==> config.mk <==
export PLATFORM = asap7
export DESIGN_NAME = dsp_operand_skid
export DESIGN_NICKNAME = d
export VERILOG_FILES = /design/src/rtl/dsp_operand_skid.sv
export SDC_FILE = /design/constraint.sdc
export NUM_CORES = 1
export LEC_CHECK = 0
export BUFFER_PORTS_ARGS = -buffer_cell BUFx2_ASAP7_75t_R
export CORE_ASPECT_RATIO = 0.6
export CORE_MARGIN = 1
export CORE_UTILIZATION = 35
export CORNER = BC
export CTS_CLUSTER_DIAMETER = 20
export CTS_CLUSTER_SIZE = 40
export DETAILED_ROUTE_END_ITERATION = 7
export PLACE_DENSITY_LB_ADDON = 0.12
export SLEW_MARGIN = 20
export SYNTH_ARGS = -nofsm -noshare
export SYNTH_HDL_FRONTEND = slang
export SYNTH_SLANG_ARGS = --single-unit
==> constraint.sdc <==
# times in ps, capacitances in fF
create_clock -name clock -period 220 [get_ports clock]
set_clock_uncertainty 15 [all_clocks]
set_input_delay 11 -clock clock [delete_from_list [all_inputs] [get_ports clock]]
set_output_delay 11 -clock clock [all_outputs]
set_load 2 [all_outputs]
==> src/rtl/dsp_operand_skid.sv <==
// Two-entry valid/ready skid buffer feeding 48-bit DSP logic ports (C = a, A:B = b).
// Optional head-entry parity output is enabled by defining DSP_OPERAND_PARITY_EN.
module dsp_operand_skid #(
    parameter int width    = 48,
    parameter int sign_ext = 1
) (
    input  logic             clock,
    input  logic             reset,
    input  logic             in_valid,
    output logic             in_ready,
    input  logic [width-1:0] in_a,
    input  logic [width-1:0] in_b,
    output logic             out_valid,
    input  logic             out_ready,
    output logic [29:0]      dsp_a,
    output logic [17:0]      dsp_b,
    output logic [47:0]      dsp_c,
`ifdef DSP_OPERAND_PARITY_EN
    output logic             out_parity,
`endif
    output logic [1:0]       occupancy
);

    generate
        if (width < 1 || width > 48) begin : g_bad_width
            $error("dsp_operand_skid: width must be within 1..48");
        end
    endgenerate

    typedef enum logic [1:0] {
        ST_EMPTY = 2'd0,
        ST_ONE   = 2'd1,
        ST_FULL  = 2'd2
    } state_t;

    typedef struct packed {
        logic [47:0] c;
        logic [47:0] b;
`ifdef DSP_OPERAND_PARITY_EN
        logic        p;
`endif
    } entry_t;

    function automatic logic [47:0] ext48(input logic [width-1:0] x);
        logic [47:0] r;
        r = (sign_ext != 0) ? {48{x[width-1]}} : 48'd0;
        r[width-1:0] = x;
        return r;
    endfunction

    function automatic logic parity48(input logic [47:0] c, input logic [47:0] b);
        return ^(c ^ b);
    endfunction

    function automatic entry_t make_entry(input logic [width-1:0] a, input logic [width-1:0] b);
        entry_t e;
        e.c = ext48(a);
        e.b = ext48(b);
`ifdef DSP_OPERAND_PARITY_EN
        e.p = parity48(e.c, e.b);
`endif
        return e;
    endfunction

    state_t      state_q, state_d;
    entry_t      head_q, head_d;
    entry_t      skid_q, skid_d;
    logic        out_valid_q, out_valid_d;
    logic        in_ready_q, in_ready_d;
    logic [1:0]  occupancy_q, occupancy_d;
    logic        push_s;
    logic        pop_s;
    entry_t      new_s;

    assign push_s = in_valid & in_ready_q;
    assign pop_s  = out_valid_q & out_ready;
    assign new_s  = make_entry(in_a, in_b);

    // Next-state and entry movement; status flags derive from the next state so they are registered.
    always_comb begin
        state_d = state_q;
        head_d  = head_q;
        skid_d  = skid_q;
        case (state_q)
            ST_EMPTY: begin
                if (push_s) begin
                    head_d  = new_s;
                    state_d = ST_ONE;
                end else begin
                    state_d = ST_EMPTY;
                end
            end
            ST_ONE: begin
                if (push_s && pop_s) begin
                    head_d  = new_s;
                    state_d = ST_ONE;
                end else if (push_s) begin
                    skid_d  = new_s;
                    state_d = ST_FULL;
                end else if (pop_s) begin
                    state_d = ST_EMPTY;
                end else begin
                    state_d = ST_ONE;
                end
            end
            ST_FULL: begin
                if (pop_s) begin
                    head_d  = skid_q;
                    state_d = ST_ONE;
                end else begin
                    state_d = ST_FULL;
                end
            end
            default: begin
                state_d = ST_EMPTY;
            end
        endcase
        out_valid_d = (state_d != ST_EMPTY);
        in_ready_d  = (state_d != ST_FULL);
        occupancy_d = state_d;
    end

    // State and storage registers with synchronous active-low reset.
    always_ff @(posedge clock) begin
        if (!reset) begin
            state_q     <= ST_EMPTY;
            head_q      <= '0;
            skid_q      <= '0;
            out_valid_q <= 1'b0;
            in_ready_q  <= 1'b1;
            occupancy_q <= 2'd0;
        end else begin
            state_q     <= state_d;
            head_q      <= head_d;
            skid_q      <= skid_d;
            out_valid_q <= out_valid_d;
            in_ready_q  <= in_ready_d;
            occupancy_q <= occupancy_d;
        end
    end

    assign out_valid = out_valid_q;
    assign in_ready  = in_ready_q;
    assign occupancy = occupancy_q;
    assign dsp_c     = head_q.c;
    assign dsp_a     = head_q.b[47:18];
    assign dsp_b     = head_q.b[17:0];
`ifdef DSP_OPERAND_PARITY_EN
    assign out_parity = head_q.p;
`endif

endmodule

==> results of run 1 <==
flip-flops by register name (all words and copies together) (netlist names):
signal and count:
out_valid 1, dsp_b 18, dsp_a 30, occupancy 2
skid_q 96, dsp_c 48, in_ready 1
cell type report:
cell class / instances / area share
clock buffer: 20 / 0.0316
clock inverter: 12 / 0.00965
multi-input combinational: 690 / 0.354
tap: 146 / 0.0217
timing repair buffer: 638 / 0.247
sequential: 196 / 0.291
inverter: 199 / 0.0447
layer usage:
metal	wire length (um)	up-vias	GRT usage
M5	126	0	0.0218
M6	0	0	0
M1	-	5258	-
M3	2000	775	0.185
M7	0	-	0
M4	310	164	0.0261
M2	1810	7417	0.240
repair_timing:
item	4_1_cts	5_1_grt
pin swaps	0	0
endpoints found under the hold margin	196	94
endpoints found under the setup margin	1	1
hold buffers	303	94
gates resized for setup	2	2
worst max path at each step:
stage                            start      endpoint  cells after the start
after global placement    occupancy[1]      dsp_b[8]                      5
after CTS                 occupancy[1]  occupancy[1]                      3
final                     occupancy[1]  occupancy[1]                      3
after floorplan           occupancy[1]      dsp_c[0]                      6
after global routing      occupancy[1]  occupancy[1]                      3
after detailed placement  occupancy[1]      dsp_b[5]                      5
cell usage after synthesis (all sizes together):
master	instances
OA21	5
AO21	288
OAI21	2
OR3	1
XNOR2	1
AND3	1
DFFHQN	196
BUF	136
INV	199
AND2	99
OAI22	1
NAND2	3
OR4	1
OA211	288
power breakdown:
part           internal [mW]  leakage, nW  switching [mW]  total [mW]
registers               1.59         32.0          0.0425        1.64
clock network          0.859         7.32           0.639        1.50
logic                  0.686         93.0           0.627        1.31
total                   3.14          132            1.31        4.45
logic make-up (layout without fill, tap and decap cells):
logic type,count (synthesis),count (layout),share of synthesized area
AOI/OAI and AO/OA,584,584,0.412
and+or+nand+nor,105,105,0.0633
DFF,196,196,0.392
buffers and inverters,335,869,0.131
xor gates and xnor gates,1,1,0.00110
layout by cell type, fill, tap and decap left out, types with 16 or more instances in the layout:
cell | synthesis | final
BUFx2 | 123 | 595
BUFx6f | 5 | 21
INVx1 | 197 | 197
OA211x2 | 288 | 288
DFFHQNx1 | 196 | 194
AND2x2 | 99 | 99
AO21x1 | 259 | 259
BUFx3 | 8 | 20
BUFx16f | 0 | 16
AO21x2 | 29 | 29
critical path, cell delays in order (launching register included):
cell and delay (ps):
DFFHQNx2 52, INVx3 16, BUFx12f 18, BUFx2 26
stage by stage:
step	hold slack (ps)	util
after floorplan	7.08	-
after global placement	19.8	0.387
after detailed placement	19.7	0.387
after CTS	-12.6	0.460
after global routing	0.160	0.477
final	2.43	0.477
==> impl_metrics.yaml, run 1 <==
logic_synthesis:
  ys_types: 19
  yosys-top-cells-area: "DFFHQNx1, OA211x2, AO21x1"
  ys_ff_latch: 196
  syn_inst: 1221
  yosys_warnings: 1
  ys_seq_area_frac: 0.392
  syn-num-nets: 1321
  synth.largest_area_cell: "DFFHQNx1"
  syn_area_um2: 146
  post_synth.cell_area_avg_um2: 0.119
  yosysTopAreaCellShare: 0.392
worst_hold_path:
  min_delay_path_depth: 6
  hold_end: "skid_q[49]"
  hp-start: "in_a[1]"
  hold_path.class: "in -> reg"
sta:
  setup_violations: 0
  rsz0062_at_grt: "false"
  drv_slew: 0
  period_share: 1.00
  min_period_ps: 220
  slew-limit-headroom: 0.503
  setup_ws_ps: 0.0134
  tightestPinTransition_ps: 159
  final_hold_viol_count: 0
  clock.fmax_mhz: 4550
  finalSetupTns_ps: 0
clock_network:
  cts_setup_buffers: 0
  clk_pin_slew_ps: 14
  clkSinkCount: 196
  htreeDepth: 4
  clk-insertion-delay-late_ps: 62
  tritoncts: "done"
  clockRootBuffer: "BUFx8"
  cts_buffers: 17
  cts_max_path_buffers: 2
drt:
  vias: 13600
  wire_per_inst_um: 2.23
  drc_errors: 0
  drt-initial-drc-count: 351
  postRouteWirelength_um: 4250
  avgViaCountPerCell: 7.16
  first_pass_iters: 4
  final_antenna_net_count: 0
layout:
  finish.instance_area_um2: 196
  area_growth_pct: 34.8
  instances_no_fill: 1901
  nFillCells: 2222
  multiInputGateArea_um2: 69.6
  antenna_cells: 0
  nets: 1842
  ff_latch_area_um2: 57.2
  layout-drive-gt1-share: 0.627
power_and_ir_drop:
  p_total_mw: 4.45
  vdd_drop_max_mv: 8.71
  p_leak_nw: 132
  p_per_area_nw_per_um2: 22600
setup_path:
  timing.rr.start: "occupancy[1]"
  rrSetupSlack_ps: 4
  timing.rr.end: "skid_q[2]"
  cp-end-kind: "output pin"
  required_ps: 194
  critPathMaxFanout: 52
  start_kind: "flop"
  worstPathArrival_ps: 194
  rr_worst_depth: 5
  critical_path_class: "reg -> out"
floorplanning:
  core-area_um2: 412
  die_y_um: 17.8
  io_pins: 200
  die_x_um: 28.3
  rows: 58
  initial_core_util: 0.354
  die_area_um2: 505
place:
  dpl_cell_area_um2: 159
  hpwl_um: 2510
  gp_congestion: 0.539
  dp_slack_ps: 6.14
  dp_cells: 1472
  port_buffers: 199
run:
  drv_cap: 0
grt:
  grt_pass1_wl_um: 6320
  track_usage: 0.0967
  grt.overflow.total: 0
  grt_pass1_vias: 12000
  grt_max_degree: 72
status:
  status: "finished, final reports clean"
No activity file was read; power rests on OpenSTA's default activity.
==> run 2, diff against run 1 <==
ABC_AREA = 1   (was not set)
CORE_UTILIZATION = 45   (was 35)
==> run 2 against run 1 <==
  * The flow now finishes with violations (setup timing)
  * Register-to-register slack got worse by 12 ps
  * Setup slack worse by 7.8 ps
  * Critical path depth is 3 higher
  * Global-route usage grew 0.79 points
  * Utilization increased by 15 points
  * Combinational power rose by 110%
  * Clock power about the same
  * Largest cell class unchanged
==> impl_metrics.yaml, run 2 <==
floorplanning:
  die_x_um: 26.8
  io_pins: 200
  rows: 54
  initial_core_util: 0.461
  core-area_um2: 361
  die_area_um2: 453
  die_y_um: 16.9
logic_synthesis:
  synthArstFlopShare: 0
  synth.largest_area_cell: "DFFHQNx1"
  synth.most_common_cell: "NAND2x1"
  post_synth.cell_area_avg_um2: 0.119
  synthAdderAreaFrac: 0
  ys_ff_latch: 196
  ys_seq_area_frac: 0.343
  syn-num-nets: 1494
  synthSimpleGateAreaFrac: 0.212
  synth_flop_cell: "DFFHQNx1"
  synth_comb_area_leader: "compound AO/OA/AOI/OAI gates"
  yosys_warnings: 1
  syn_inst: 1394
  synth_common_cells: "NAND2x1, OAI21x1, AOI21x1, DFFHQNx1, INVx1"
  syn_area_um2: 166
  ys_types: 18
  yosys-top-cells-area: "DFFHQNx1, NAND2x1, OAI21x1"
  yosysTopAreaCellShare: 0.343
  synth-compound-area-share: 0.340
  synth_xor_area_frac: 0.000963
setup_path:
  cp_common_cell: "AOI21x1"
  critical_path_class: "reg -> reg"
  critPathMaxFanout: 55
  critPathTopFamily: "flip-flops"
  start_kind: "flop"
  critPathMaxStageDelay_ps: 52
  worstPathArrival_ps: 259
  cp-end-kind: "flop"
  required_ps: 252
  cp_cell_sequence: "INVx2 -> NOR2x2 -> AOI21x1 -> BUFx24 -> OAI21x1 -> AOI21x1"
  path_buf_inv: 2
  crit_slowest_cell: "DFFHQNx2"
power_and_ir_drop:
  switching_power_mw: 2.47
  comb_power_share: 0.455
  p_leak_nw: 146
  swShare: 0.399
  p_per_area_nw_per_um2: 27400
  p_total_mw: 6.19
  p_clk_frac: 0.247
  sequentialPowerShare: 0.298
  power.internal_mw: 3.72
  vdd_drop_max_mv: 12.9
run:
  drv_cap: 0
layout:
  area_growth_pct: 35.5
  layout_common_cells: "BUFx2, NAND2x1, OAI21x1"
  final_util: 0.624
  finish.instance_area_um2: 226
  antenna_cells: 0
  regMostFlops: "skid_q"
  instances_no_fill: 2135
  layout-drive-gt1-share: 0.376
  nets: 2116
  final_common_cell: "BUFx2"
  largest_reg_flops: 96
grt:
  grt_pass1_vias: 12700
  grt.overflow.total: 0
  grt_pass1_wl_um: 6170
  track_usage: 0.105
  grt_max_degree: 69
sta:
  period_share: 1.04
  final_hold_viol_count: 0
  finalSetupTns_ps: -81.0
  setup_ws_ps: -7.74
  setup_violations: 15
  min_period_ps: 228
  tightestPinTransition_ps: 140
  drv_slew: 0
  clock.fmax_mhz: 4390
  hold_ws_ps: 0.203
  slew-limit-headroom: 0.564
  rsz0062_at_grt: "false"
drt:
  drt-initial-drc-count: 104
  route.m4.wl_um: 294
  wl_m3_um: 1970
  first_pass_iters: 3
  final_antenna_net_count: 0
  m2_length_um: 1630
  postRouteWirelength_um: 4030
  avgViaCountPerCell: 6.50
  top_layer_used: "M5"
  wire_per_inst_um: 1.89
  drc_errors: 0
  vias: 13900
clock_network:
  htreeDepth: 4
  cts_max_path_buffers: 2
  clk-insertion-delay-late_ps: 62
  clockRootBuffer: "BUFx8"
  clkSinkCount: 196
  tritoncts: "done"
  cts_buffers: 17
  clk_pin_slew_ps: 12
worst_hold_path:
  hold_path.class: "in -> reg"
place:
  dp_cells: 1632
  dpl_cell_area_um2: 183
  gp_congestion: 0.548
  port_buffers: 199
  hpwl_um: 2460
  dp_slack_ps: -0.0652
status:
  violations: "setup timing"
  status: "finished, violations left"
## run 2: cell types whose count changed after synthesis, moves of 4 or more
| cell | change |
|---|---|
| NAND2x1 | +383 |
| OA211x2 | -288 |
| OAI21x1 | +286 |
| AO21x1 | -258 |
| AOI21x1 | +196 |
| AND2x2 | -97 |
| AO21x2 | -29 |
| BUFx2 | -25 |
| NOR2x1 | +8 |
| BUFx3 | +5 |
| OA21x2 | -5 |
| BUFx6f | -4 |
## run 2: cell type report
| cell class | count | area, um^2 |
|---|---|---|
| flip-flops and latches | 196 | 57.2 |
| clock inverters | 3 | 0.292 |
| well taps | 108 | 3.15 |
| fillers | 1903 | 136 |
| multi-input cells | 885 | 92.2 |
| repair buffers | 716 | 56.6 |
| inverters | 200 | 8.88 |
| clock buffers | 27 | 7.33 |
## run 2: logic make-up (layout without fill, tap and decap cells)
kind of cell,count (synthesis),after routing
compound gates,485,485
xor+xnor,1,1
buf+inv,313,946
flops,196,196
simple gates,399,399
## run 2: metal layers
| metal | up-vias | GRT usage |
|---|---|---|
| M7 | - | 0 |
| M6 | 0 | 0 |
| M5 | 0 | 0.0265 |
| M4 | 151 | 0.0249 |
| M3 | 637 | 0.208 |
| M2 | 7485 | 0.249 |
| M1 | 5607 | - |
## run 2: tightest hold or removal path: stages
cell     delay, ps
BUFx2           10
BUFx2           12
BUFx2           12
BUFx2           14
NAND2x1          9
NAND2x1          7
OAI21x1          6
AOI21x1          6
## run 2: path summary, 6_finish.rpt
| kind | from | to | slack, ps | cells past startpoint |
|---|---|---|---|---|
| max | occupancy[0] | dsp_b[5] | -8 | 6 |
| min | in_b[2] | dsp_b[2] | 0.2 | 8 |
| min reg2reg | dsp_a[15] | dsp_a[15] | 28 | 3 |
| max reg2reg | occupancy[0] | dsp_b[5] | -8 | 6 |
## run 2: timing repair
| item | CTS | global route |
|---|---|---|
| cloned | 0 | 1 |
| pin swaps | 0 | 2 |
| setup endpoints to repair | 5 | 99 |
| hold buffers | 334 | 128 |
| hold endpoints to repair | 196 | 127 |
| setup buffers | 0 | 10 |
| gates resized for setup | 1 | 2 |
## run 2: power by group through the flow
stage | Combinational [mW] | Sequential (mW) | Clock [mW]
after floorplan | 2.03 | 1.88 | 0
after global placement | 2.54 | 1.89 | 0
after detailed placement | 2.55 | 1.89 | 0
after CTS | 2.72 | 1.85 | 1.54
after global routing | 2.94 | 1.85 | 1.58
final | 2.81 | 1.84 | 1.53
==> run 3, diff against run 2 <==
CORE_ASPECT_RATIO = not set   (was 0.6)
==> run 3 against run 2 <==
  * The run now ends clean
  * Critical path depth unchanged
  * Setup slack improved by 13 ps
  * Sequential share of layout area decreased by 0.74 points
  * Largest cell class unchanged
==> impl_metrics.yaml, run 3 (same netlist as run 2, synthesis figures left out) <==
status:
  status: "finished, final reports clean"
power_and_ir_drop:
  switching_power_mw: 2.43
  sequentialPowerShare: 0.309
  p_clk_frac: 0.199
  p_leak_nw: 152
  vdd_drop_max_mv: 13.2
  swShare: 0.408
  power.internal_mw: 3.52
  p_per_area_nw_per_um2: 25600
  comb_power_share: 0.493
setup_path:
  timing.rr.start: "in_ready"
  critPathMaxFanout: 43
  timing.rr.end: "dsp_b[13]"
  cp_cell_sequence: "INVx2 -> NAND3x2 -> NOR2x2 -> BUFx24 -> OAI21x1 -> AOI21x1"
  crit_path_end: "dsp_b[13]"
  path_buf_inv: 2
  rr_worst_depth: 6
  critPathMaxStageDelay_ps: 43
  cp-end-kind: "flop"
  crit_slowest_cell: "DFFHQNx1"
  critical_path.startpoint: "in_ready"
  critical_path_class: "reg -> reg"
  start_kind: "flop"
  worstPathArrival_ps: 262
  rrSetupSlack_ps: 6
  critPathTopFamily: "flip-flops"
  worst-path-stages: 6
  required_ps: 267
sta:
  setup_ws_ps: 5.60
  min_period_ps: 214
  final_hold_viol_count: 0
  drv_slew: 0
  clock.fmax_mhz: 4660
  slew-limit-headroom: 0.627
  tightestPinTransition_ps: 119
  setup_violations: 0
  period_share: 0.975
clock_network:
  cts_max_path_buffers: 2
  clk_pin_slew_ps: 15
  clk-insertion-delay-late_ps: 65
  cts_buffers: 17
  clkSinkCount: 196
  htreeDepth: 4
  tritoncts: "done"
  clockRootBuffer: "BUFx4"
place:
  dp_slack_ps: 8.79
  gp_congestion: 0.534
  hpwl_um: 2450
  port_buffers: 199
grt:
  grt_max_degree: 86
  grt.busiest_layer: "M2"
  grt.m4_usage: 0.0241
  track_usage: 0.104
  globalRoutem3Util: 0.208
  m2_usage: 0.247
  grt_pass1_wl_um: 6150
  grt_pass1_vias: 12500
  grt.overflow.total: 0
layout:
  ff_latch_area_um2: 57.2
  antenna_cells: 0
  multiInputGateArea_um2: 92.2
  nets: 2214
  final_common_cell: "BUFx2"
  regMostFlops: "skid_q"
  final_util: 0.641
  nFillCells: 1871
  largest_reg_flops: 96
  layout_common_cells: "BUFx2, NAND2x1, OAI21x1"
  layout-drive-gt1-share: 0.406
  area_growth_pct: 39.6
drt:
  avgViaCountPerCell: 6.26
  first_pass_iters: 3
  wire_per_inst_um: 1.78
  drt-initial-drc-count: 115
  drc_errors: 0
  postRouteWirelength_um: 4030
  final_antenna_net_count: 0
  vias: 14200
floorplanning:
  die_area_um2: 451
  die_y_um: 21.2
  io_pins: 200
  die_x_um: 21.2
  initial_core_util: 0.459
  rows: 70
  core-area_um2: 362
worst_hold_path:
  min_delay_path_depth: 9
  hold_path.class: "in -> reg"
run:
  drv_cap: 0
run 3: layout make-up:
type                    instances  share of cell area
multi-input cells             885               0.397
inverters                     200              0.0382
flip-flops and latches        196               0.246
well taps                     140              0.0176
repair buffers                814               0.277
clock inverters                 3             0.00119
clock buffers                  29              0.0230
run 3: power by group through the flow:
stage          sequential [mW]  clock (mW)  combinational, mW
2_1_floorplan             1.88           0               2.03
3_3_place_gp              1.89           0               2.63
3_5_place_dp              1.89           0               2.63
4_1_cts                   1.84        1.20               2.84
5_1_grt                   1.85        1.23               3.07
6_report                  1.84        1.18               2.94
run 3: layer usage:
metal,vias up,wire (um)
M7,-,0
M4,127,279
M5,0,119
M1,5805,-
M3,631,2010
M2,7624,1620
M6,0,0
run 3: repair_timing:
item,CTS,global route
setup endpoints to repair,0,82
setup buffers,0,2
hold buffers,344,208
hold endpoints to repair,196,189
resized for setup,0,3
run 3: metrics by stage:
| stage | power, mW | instance area [um^2] | instances | TNS, ps | hold slack, ps |
|---|---|---|---|---|---|
| 6_report | 5.96 | 232 | 2267 | 0 | 5.84 |
| 5_1_grt | 6.14 | 232 | 2267 | -0.882 | 3.77 |
| 4_1_cts | 5.88 | 217 | 2057 | 0 | -32.2 |
| 3_5_place_dp | 4.52 | 186 | 1681 | 0 | 16.1 |
| 3_3_place_gp | 4.52 | 186 | 1681 | -49.6 | 15.9 |
| 2_1_floorplan | 3.91 | 166 | 1394 | 0 | 0.820 |
run 3: how the worst min path moves through the flow:
stage / from / end / slack (ps)
after floorplan: in_b[0] / skid_q[0] / 0.8
final: in_a[15] / dsp_c[15] / 6
after global placement: in_b[7] / skid_q[7] / 16
after detailed placement: in_b[7] / skid_q[7] / 16
after CTS: in_b[13] / skid_q[13] / -32
after global routing: in_a[25] / dsp_c[25] / 4
run 3: worst reg2reg max path, stage delays in order, from the launching register on:
cell      delay [ps]
DFFHQNx1          43
INVx2             13
NAND3x2           20
NOR2x2            22
BUFx24            27
OAI21x1           63
AOI21x1            9
